===== src/rtl/iir_pkg.sv =====
// Shared constants and FSM encoding for the filter output capture block.
package iir_pkg;
    localparam int NB_DEF = 12;
    localparam int CW_DEF = 16;

    typedef enum logic [1:0] {
        IDLE    = 2'd0,
        CAPTURE = 2'd1,
        DONE    = 2'd2
    } cap_state_t;
endpackage


===== src/rtl/capture_fifo.sv =====
// Sample FIFO with flush and a registered read port; latency 1 on reads.
// Writes at full are accepted only alongside an accepted read; otherwise the caller drops them.
module capture_fifo #(
    parameter int NB    = 12,
    parameter int DEPTH = 16,
    parameter int AW    = 4
) (
    input  logic          clk,
    input  logic          rst_n,
    input  logic          i_flush,
    input  logic          i_wr_req,
    input  logic [NB-1:0] i_wr_data,
    input  logic          i_rd_en,
    output logic          o_wr_acc,
    output logic [NB-1:0] o_rd_data,
    output logic          o_rd_valid,
    output logic [AW:0]   o_level,
    output logic          o_empty,
    output logic          o_full
);
    localparam logic [AW:0] LVL_MAX = (AW+1)'(DEPTH);

    logic [NB-1:0] r_mem [DEPTH];
    logic [AW-1:0] r_wr_ptr;
    logic [AW-1:0] r_rd_ptr;
    logic [AW:0]   r_level;
    logic [NB-1:0] r_rd_data;
    logic          r_rd_valid;
    logic          w_rd_acc;
    logic          w_wr_acc;

    // A flush wins over both ports in the same cycle.
    assign w_rd_acc = i_rd_en && (r_level != '0) && !i_flush;
    assign w_wr_acc = i_wr_req && !i_flush && ((r_level != LVL_MAX) || w_rd_acc);

    always_ff @(posedge clk) begin
        if (w_wr_acc) begin
            r_mem[r_wr_ptr] <= i_wr_data;
        end
    end

    always_ff @(posedge clk or negedge rst_n) begin
        if (!rst_n) begin
            r_wr_ptr   <= '0;
            r_rd_ptr   <= '0;
            r_level    <= '0;
            r_rd_data  <= '0;
            r_rd_valid <= 1'b0;
        end else if (i_flush) begin
            r_wr_ptr   <= '0;
            r_rd_ptr   <= '0;
            r_level    <= '0;
            r_rd_valid <= 1'b0;
        end else begin
            r_rd_valid <= w_rd_acc;
            if (w_wr_acc) begin
                r_wr_ptr <= r_wr_ptr + 1'b1;
            end
            if (w_rd_acc) begin
                r_rd_ptr  <= r_rd_ptr + 1'b1;
                r_rd_data <= r_mem[r_rd_ptr];
            end
            case ({w_wr_acc, w_rd_acc})
                2'b10:   r_level <= r_level + 1'b1;
                2'b01:   r_level <= r_level - 1'b1;
                default: r_level <= r_level;
            endcase
        end
    end

    assign o_wr_acc   = w_wr_acc;
    assign o_rd_data  = r_rd_data;
    assign o_rd_valid = r_rd_valid;
    assign o_level    = r_level;
    assign o_empty    = (r_level == '0);
    assign o_full     = (r_level == LVL_MAX);
endmodule


===== src/rtl/iir_out_capture.sv =====
// Filter output sink: captures samples into a FIFO, counts them, keeps a checksum, flags done.
// Read latency 1; input stream has no backpressure, samples arriving at a full FIFO are dropped.
module iir_out_capture
    import iir_pkg::*;
#(
    parameter int NB    = NB_DEF,
    parameter int DEPTH = 16,
    parameter int AW    = 4,
    parameter int CW    = CW_DEF
) (
    input  logic          clk,
    input  logic          rst_n,
    input  logic          vIn,
    input  logic [NB-1:0] dIn,
    input  logic          arm,
    input  logic [CW-1:0] n_target,
    input  logic          rd_en,
    output logic [NB-1:0] rd_data,
    output logic          rd_valid,
    output logic          empty,
    output logic          full,
    output logic [AW:0]   level,
    output logic          overflow,
    output logic [CW-1:0] count,
    output logic [CW-1:0] checksum,
    output logic          busy,
    output logic          done
);
    cap_state_t    r_state;
    cap_state_t    w_state_nxt;
    logic [CW-1:0] r_count;
    logic [CW-1:0] r_checksum;
    logic [CW-1:0] r_target;
    logic          r_overflow;
    logic          w_sample;
    logic          w_wr_acc;
    logic [CW-1:0] w_cnt_nxt;
    logic [CW-1:0] w_dext;

    assign w_sample  = (r_state == CAPTURE) && vIn && !arm;
    assign w_cnt_nxt = r_count + 1'b1;
    assign w_dext    = {{(CW-NB){dIn[NB-1]}}, dIn};

    capture_fifo #(.NB(NB), .DEPTH(DEPTH), .AW(AW)) u_fifo (
        .clk        (clk),
        .rst_n      (rst_n),
        .i_flush    (arm),
        .i_wr_req   (w_sample),
        .i_wr_data  (dIn),
        .i_rd_en    (rd_en),
        .o_wr_acc   (w_wr_acc),
        .o_rd_data  (rd_data),
        .o_rd_valid (rd_valid),
        .o_level    (level),
        .o_empty    (empty),
        .o_full     (full)
    );

    always_ff @(posedge clk or negedge rst_n) begin
        if (!rst_n) begin
            r_state <= IDLE;
        end else begin
            r_state <= w_state_nxt;
        end
    end

    // A zero target means free-running capture until the next arm.
    always_comb begin
        w_state_nxt = r_state;
        if (arm) begin
            w_state_nxt = CAPTURE;
        end else if (w_sample && (r_target != '0) && (w_cnt_nxt == r_target)) begin
            w_state_nxt = DONE;
        end
    end

    always_ff @(posedge clk or negedge rst_n) begin
        if (!rst_n) begin
            r_count    <= '0;
            r_checksum <= '0;
            r_target   <= '0;
            r_overflow <= 1'b0;
        end else if (arm) begin
            r_count    <= '0;
            r_checksum <= '0;
            r_target   <= n_target;
            r_overflow <= 1'b0;
        end else if (w_sample) begin
            r_count <= w_cnt_nxt;
            if (w_wr_acc) begin
                r_checksum <= r_checksum + w_dext;
            end else begin
                r_overflow <= 1'b1;
            end
        end
    end

    assign overflow = r_overflow;
    assign count    = r_count;
    assign checksum = r_checksum;
    assign busy     = (r_state == CAPTURE);
    assign done     = (r_state == DONE);
endmodule


===== config.mk =====
export PLATFORM = ihp-sg13g2
export DESIGN_NAME = iir_out_capture
export DESIGN_NICKNAME = d
export VERILOG_FILES = /design/src/rtl/iir_pkg.sv /design/src/rtl/capture_fifo.sv /design/src/rtl/iir_out_capture.sv
export SDC_FILE = /design/constraint.sdc
export NUM_CORES = 1
export LEC_CHECK = 0
export ABC_AREA = 1
export ABC_CLOCK_PERIOD_IN_PS = 3400
export BUFFER_PORTS_ARGS = -buffer_cell sg13g2_buf_2
export CAP_MARGIN = 30
export CORE_MARGIN = 18
export CORE_UTILIZATION = 65
export CTS_BUF_LIST = sg13g2_buf_8
export CTS_CLUSTER_DIAMETER = 30
export DETAILED_ROUTE_END_ITERATION = 16
export GPL_TIMING_DRIVEN = 0
export PLACE_DENSITY = 0.95
export SETUP_SLACK_MARGIN = 0.15
export SYNTH_ARGS = -nofsm -noshare
export SYNTH_HDL_FRONTEND = slang
export SYNTH_HIERARCHICAL = 1
export SYNTH_SLANG_ARGS = --single-unit

===== constraint.sdc =====
create_clock -name clk -period 3.4 [get_ports clk]
set_clock_uncertainty 0.1 [all_clocks]
set_input_delay 0 -clock clk [delete_from_list [all_inputs] [get_ports clk]]
set_output_delay 0 -clock clk [all_outputs]
set_load 0.05 [all_outputs]

==> flow_summary.yaml, run 1 <==
route:
  ant_nets: 0
  drc: 0
  wl_per_cell_um: 37.4
  first_pass_iters: 6
  routed_wl_um: 75000
  via_per_inst: 7.32
  via_count: 14700
  drt_iter0_markers: 1936
power_and_ir_drop:
  seqPwrFrac_pct: 49.7
  clkPwrFrac_pct: 33.3
  total_power_mw: 9.46
  power_frac_comb_pct: 17.0
  p_sw_share_pct: 25.4
  p_int_mw: 7.05
  power.leakage_nw: 678
  power_density_nw_per_um2: 318
  vdd_drop_max_uv: 5710
  power_switching_mw: 2.40
global_route:
  grt_overflow: 0
  grt_util_all_layers_pct: 18.9
  first_global_vias: 14000
  antenna_found_initial: 0
  grt_first_pass_wirelength_um: 110000
  grt_max_degree: 17
floorplanning:
  start_util_pct: 66.1
  die_h_um: 228
  die-area_um2: 51900
  nWellTaps: 0
  io_pins: 88
  core_um2: 36200
  die_width_um: 228
  num_rows: 50
yosys:
  synth_area_leaders: "dfrbpq_1, o21ai_1, nand2_1"
  syn_area_per_cell_um2: 16.2
  ys_ff_latch: 269
  synth_area_um2: 23900
  synthCells: 1473
  yosysWarnings: 4
  synth_top_cell_area_share_pct: 55.1
  synth_cell_types: 36
  yosysSeqAreaShare_pct: 55.1
  yosysTopAreaCell: "dfrbpq_1"
setup_path:
  worst-setup-path-type: "reg2reg"
  required_ns: 3.52
  cp-end-kind: "register"
  critPathMaxFanout: 8
  setup.worst_path.start_class: "register"
  arrival_ns: 3.28
sta:
  setup_violations: 0
  grt_setup_unrepaired: "no"
  drv_slew: 0
  drv_fanout: 1
  setup-tns-final_ns: 0
  hold_viol: 0
  tightest_slew_ns: 0.411
  relSlewSlack_pct: 83.6
  period_share_pct: 92.9
  clock.fmax_mhz: 317
  fin_crit_ns: 3.16
clock_network:
  cts.sinks: 269
  clk_pin_slew_ns: 0.03
  clock_latency_ns: 0.34
  cts_hold_buf: 35
  cts_tree: "built"
  clockRootBuffer: "buf_8"
  cts_made_buffers: 79
  cts_buffer_depth: 3
  ctsHtreeMaxLevel: 4
  cts.repair.resized: 0
  postCtsSetupBuffers: 0
outcome:
  status: "finished with violations"
  violations: "max-fanout violations"
placed_design:
  hpwl_um: 45600
  gp_congestion: 0.524
  dp_cells: 1846
  port_buffers: 87
  placed_cell_area_um2: 26800
cells_and_area:
  antenna_cells: 0
  area_growth_pct: 24.3
  drive_gt1_share_pct: 16.6
  fillers: 1075
  fin_util_pct: 82.1
  stdcell_area_um2: 29700
  multi_input_area_um2: 9180
  stdcell_count: 2003
  ff_latch_area_um2: 13200
  nets: 1995
job:
  maxCapViolations: 0
hold_path:
  hp-class: "in2reg"
## cells by family after synthesis
| family | synth area share [%] |
|---|---|
| buffers and inverters | 6.54 |
| AOI/OAI and AO/OA | 14.3 |
| DFF | 55.1 |
| other | 0.0303 |
| xor gates and xnor gates | 2.31 |
| and+or+nand+nor | 21.1 |
| muxes | 0.607 |
## worst max-delay path, cell delays in order (launching register included)
cell and delay (ns):
dfrbpq_1 0.20, nor2b_1 0.18, nand2_1 0.23, nor2_1 0.20
buf_1 0.16, inv_1 0.08, nor2_2 0.09, nand2_2 0.08
buf_8 0.09, buf_1 0.16, inv_1 0.20, nor2b_1 0.26
nand2_1 0.25, inv_1 0.17, nand2_1 0.10, o21ai_1 0.11
dlygate4sd3_1 0.39
## synth_stat cells
library cell,count
o21ai_1,311
or4_1,1
xnor2_1,28
a22oi_1,4
inv_4,2
inv_2,5
tiehi,1
nor4_1,38
nand3_1,37
a21o_1,13
and2_1,2
buf_8,6
xor2_1,10
buf_4,39
nand2_2,45
nor3_1,12
nor2_1,127
a21oi_2,1
nand4_1,8
nor3_2,5
nor2b_1,10
a221oi_1,1
dfrbpq_1,269
nor2b_2,1
buf_1,32
a21oi_1,40
nand2b_2,1
buf_2,8
nand2_1,277
nand2b_1,23
nand3b_1,5
and4_1,1
nor2_2,16
inv_8,2
inv_1,84
mux2_1,8
## metal layers
layer   global-route usage [%]  wire [um]  part of all wire [%]  vias up
Metal1                       -          -                     -     5942
Metal2                    46.1      30200                    40     6663
Metal3                    24.5      27200                    36     1908
Metal4                    7.83      16300                    22      140
Metal5                   0.504       1270                   1.7        -
## power by group through the flow
stage          sequential (mW)  clock (mW)  combinational [mW]
3_5_place_dp              4.72           0                1.41
2_1_floorplan             4.85           0               0.743
5_1_grt                   4.72        3.25                1.67
4_1_cts                   4.69        3.07                1.48
6_report                  4.70        3.15                1.60
3_3_place_gp              4.71           0                1.28
## flip-flops by register name, summed over array words and instances, names as in the netlist
name,flops
checksum,16
count,16
overflow,1
r_state,2
r_target,16
u_fifo/o_level,5
u_fifo/o_rd_data,12
u_fifo/o_rd_valid,1
u_fifo/r_mem,192
u_fifo/r_rd_ptr,4
u_fifo/r_wr_ptr,4
## through the flow
stage,setup slack [ns],hold slack [ns]
floorplan,1.22,-0.00299
global placement,0.968,0.0667
detailed placement,0.808,0.0698
CTS,0.646,0.0215
global route,0.219,0.0414
finish,0.242,0.0763
## area by class of cell
cell class                      count  area share [%]
Buffer                             85            3.40
Clock buffer                       90            7.14
Clock inverter                     32           0.830
Inverter                           93            1.86
Multi-Input combinational cell   1025            30.9
Sequential cell                   269            44.3
Tie cell                          192            4.69
Timing Repair Buffer              217            6.90
## final timing paths
path / slack [ns] / to / from / cells after the start
setup / recovery: 0.24 / checksum[4]$_DFFE_PN0P_ / r_state[0]$_DFFE_PN0P_ / 16
hold / removal: 0.08 / count[0]$_DFFE_PN0P_ / vIn / 4
setup reg to reg: 0.24 / checksum[4]$_DFFE_PN0P_ / r_state[0]$_DFFE_PN0P_ / 16
max in group asynchronous: 2.10 / count[10]$_DFFE_PN0P_ / rst_n / 6
min in group asynchronous: 0.12 / u_fifo/o_rd_data[7]$_DFFE_PN0P_ / rst_n / 2
hold reg to reg: 0.19 / u_fifo/r_mem[8][10]$_DFFE_PP_ / u_fifo/r_mem[8][10]$_DFFE_PP_ / 2
## layout by cell type, fill, tap and decap left out, types with 12 or more instances in the layout
cell and count:
dlygate4sd3_1 35, buf_8 96, nand2_2 45, nor4_1 38, buf_4 39, nor3_1 12
nand2b_1 23, a21o_1 13, buf_1 127, buf_2 95, a21oi_1 40, inv_2 21
nand3_1 37, nor2_1 127, dfrbpq_1 269, xnor2_1 28, nor2_2 16, o21ai_1 311
inv_1 92, tiehi 192, nand2_1 277
No activity file was read; power rests on OpenSTA's default activity.
==> run 2: changes to the inputs <==
--- a/config.mk
+++ b/config.mk
@@ -5,7 +5,6 @@
 export SDC_FILE = /design/constraint.sdc
 export NUM_CORES = 1
 export LEC_CHECK = 0
-export ABC_AREA = 1
 export ABC_CLOCK_PERIOD_IN_PS = 3400
 export BUFFER_PORTS_ARGS = -buffer_cell sg13g2_buf_2
 export CAP_MARGIN = 30
==> flow_summary.yaml, run 2 <==
outcome:
  status: "finished with violations"
  violations: "max-fanout violations"
cells_and_area:
  area_growth_pct: 24.6
  largest-register: "u_fifo/r_mem"
  antenna_cells: 0
  drive_gt1_share_pct: 18.2
  mostFrequentLayoutCells: "dfrbpq_1, mux2_1, tiehi, buf_8, buf_1"
  stdcell_count: 1625
  nets: 1598
  largest_reg_flops: 192
  final_common_cell: "dfrbpq_1"
hold_path:
  hp-class: "in2reg"
  hold_path_end: "r_target[4]$_DFFE_PN0P_"
  hold_depth: 4
  worstHoldStart: "arm"
sta:
  grt_setup_unrepaired: "no"
  drv_fanout: 1
  clock.fmax_mhz: 328
  fin_crit_ns: 3.05
  setup-tns-final_ns: 0
  tightest_slew_ns: 0.485
  setup_violations: 0
  hold_viol: 0
  drv_slew: 0
  period_share_pct: 89.7
  relSlewSlack_pct: 80.7
global_route:
  first_global_vias: 11600
  grt_overflow: 0
  grt_util_all_layers_pct: 16.5
  antenna_found_initial: 0
  grt_first_pass_wirelength_um: 98700
  grt_max_degree: 17
clock_network:
  cts_buffer_depth: 3
  cts_tree: "built"
  cts_made_buffers: 85
  clk_pin_slew_ns: 0.03
  clock_latency_ns: 0.35
  ctsHtreeMaxLevel: 4
  postCtsSetupBuffers: 0
  clockRootBuffer: "buf_8"
  cts.sinks: 269
placed_design:
  gp_congestion: 0.529
  dp_cells: 1443
  port_buffers: 86
  hpwl_um: 38400
yosys:
  yosysSeqAreaShare_pct: 53.1
  synth_common_cells: "dfrbpq_1, mux2_1, nor2_1"
  synth_top_cell_area_share_pct: 53.1
  ys_ff_latch: 269
  synth_cell_types: 38
  yosysWarnings: 4
  synth_area_leaders: "dfrbpq_1, mux2_1, mux4_1"
  yosys.cell_count.top_type: "dfrbpq_1"
  synth_ff_type: "dfrbpq_1"
  syn_area_per_cell_um2: 22.7
  synth_area_um2: 24800
  yosysTopAreaCell: "dfrbpq_1"
  synthCells: 1093
route:
  drt_iter0_markers: 1253
  wl_per_cell_um: 41.5
  ant_nets: 0
  first_pass_iters: 6
  via_count: 11700
  drc: 0
  via_per_inst: 7.21
  routed_wl_um: 67500
setup_path:
  required_ns: 3.52
  arrival_ns: 3.17
  setup.worst_path.start_class: "input pin"
  critPathMaxFanout: 8
  r2r.worst_path.cells: 15
  cp-end-kind: "register"
  rrSetupSlack_ns: 0.53
  r2r_end: "checksum[11]$_DFFE_PN0P_"
  r2r-start: "r_state[0]$_DFFE_PN0P_"
  worst-setup-path-type: "in2reg"
  startpoint: "arm"
floorplanning:
  nWellTaps: 0
  die_h_um: 231
  start_util_pct: 66.0
  core_um2: 37600
  die-area_um2: 53500
  num_rows: 51
  die_width_um: 231
  io_pins: 88
power_and_ir_drop:
  power_density_nw_per_um2: 297
  vdd_drop_max_uv: 4070
  power.leakage_nw: 718
job:
  maxCapViolations: 0
## run 2: changes by cell type in the layout (fill, tap and decap cells not counted), moves of 16 or more
cell and change:
nand2_1 -240, nor4_1 -29, o21ai_1 -290, buf_8 +30, nand2_2 -28, nand2b_1 -18, mux2_1 +235, nor2b_1 +18
buf_4 -25, mux4_1 +46, inv_1 -52, nor2_1 -27, nand3_1 -24, a221oi_1 +16
## run 2: area by class of cell
cell class | instances | area [um^2]
clock inverters | 38 | 270
flip-flops and latches | 269 | 13200
plain buffers | 93 | 1160
inverters | 24 | 132
repair buffers | 194 | 1880
fillers | 1053 | 6640
clock buffers | 109 | 2570
multi-input cells | 706 | 10300
tie cells | 192 | 1390
## run 2: stage by stage
step / hold slack, ns / utilization, % / cell area [um^2] / setup slack (ns) / power, mW
finish: 0.0622 / 82.3 / 30900 / 0.351 / 9.20
global route: 0.0531 / 82.3 / 30900 / 0.210 / 9.38
CTS: 0.0381 / 82.3 / 30900 / 0.430 / 9.07
detailed placement: 0.0909 / 73.2 / 27500 / 0.485 / 5.47
global placement: 0.0868 / 71.8 / 27000 / 0.942 / 5.41
floorplan: -0.00299 / - / 26200 / 1.56 / 5.21
## run 2: how the worst max path moves through the flow
stage                                     endpoint  slack (ns)  depth (start not counted)
after floorplan             r_state[0]$_DFFE_PN0P_        1.56                         10
after global placement    checksum[15]$_DFFE_PN0P_        0.94                         13
after detailed placement  checksum[15]$_DFFE_PN0P_        0.48                         17
after CTS                 checksum[11]$_DFFE_PN0P_        0.43                         19
after global routing      checksum[11]$_DFFE_PN0P_        0.21                         19
final                     checksum[11]$_DFFE_PN0P_        0.35                         19
## run 2: cell families (layout without fill, tap and decap cells)
group	Yosys count	after routing	share of synthesized area (%)
mux	289	289	24.8
other cells	1	192	0.0292
buf+inv	117	458	5.21
xor+xnor	53	53	3.10
compound gates	88	88	3.80
flops	269	269	53.1
simple gates	276	276	9.92
## run 2: critical path, stage by stage
cell and delay [ns]:
buf_2 0.09, buf_1 0.11, buf_1 0.20, buf_1 0.17, buf_1 0.20, buf_1 0.18, buf_1 0.21, nor2_1 0.14
buf_2 0.12, buf_1 0.17, nand2_2 0.18, nor2_2 0.19, nand2_2 0.18, buf_1 0.15, buf_1 0.18, nor4_1 0.15
o21ai_1 0.10, dlygate4sd3_1 0.39, nand3_1 0.04
## run 2: metal layers
| layer | share of wire (%) | vias up | global-route usage, % | wire length, um |
|---|---|---|---|---|
| Metal1 | - | 4957 | - | - |
| Metal5 | 0.062 | - | 0 | 42 |
| Metal3 | 38 | 1031 | 21.8 | 25700 |
| Metal4 | 13 | 17 | 3.84 | 8760 |
| Metal2 | 49 | 5706 | 43.4 | 33000 |
## run 2: power breakdown
group | switching [mW] | internal (mW)
Combinational | 0.529 | 0.360
Clock | 1.26 | 2.40
Sequential | 0.0975 | 4.55
Total | 1.89 | 7.31
## run 2: what timing repair did
| item | in CTS | in global routing |
|---|---|---|
| resized for setup | 0 | 1 |
| endpoints found under the setup margin | 0 | 1 |
| endpoints found under the hold margin | 66 | 0 |
| hold buffers | 35 | 0 |
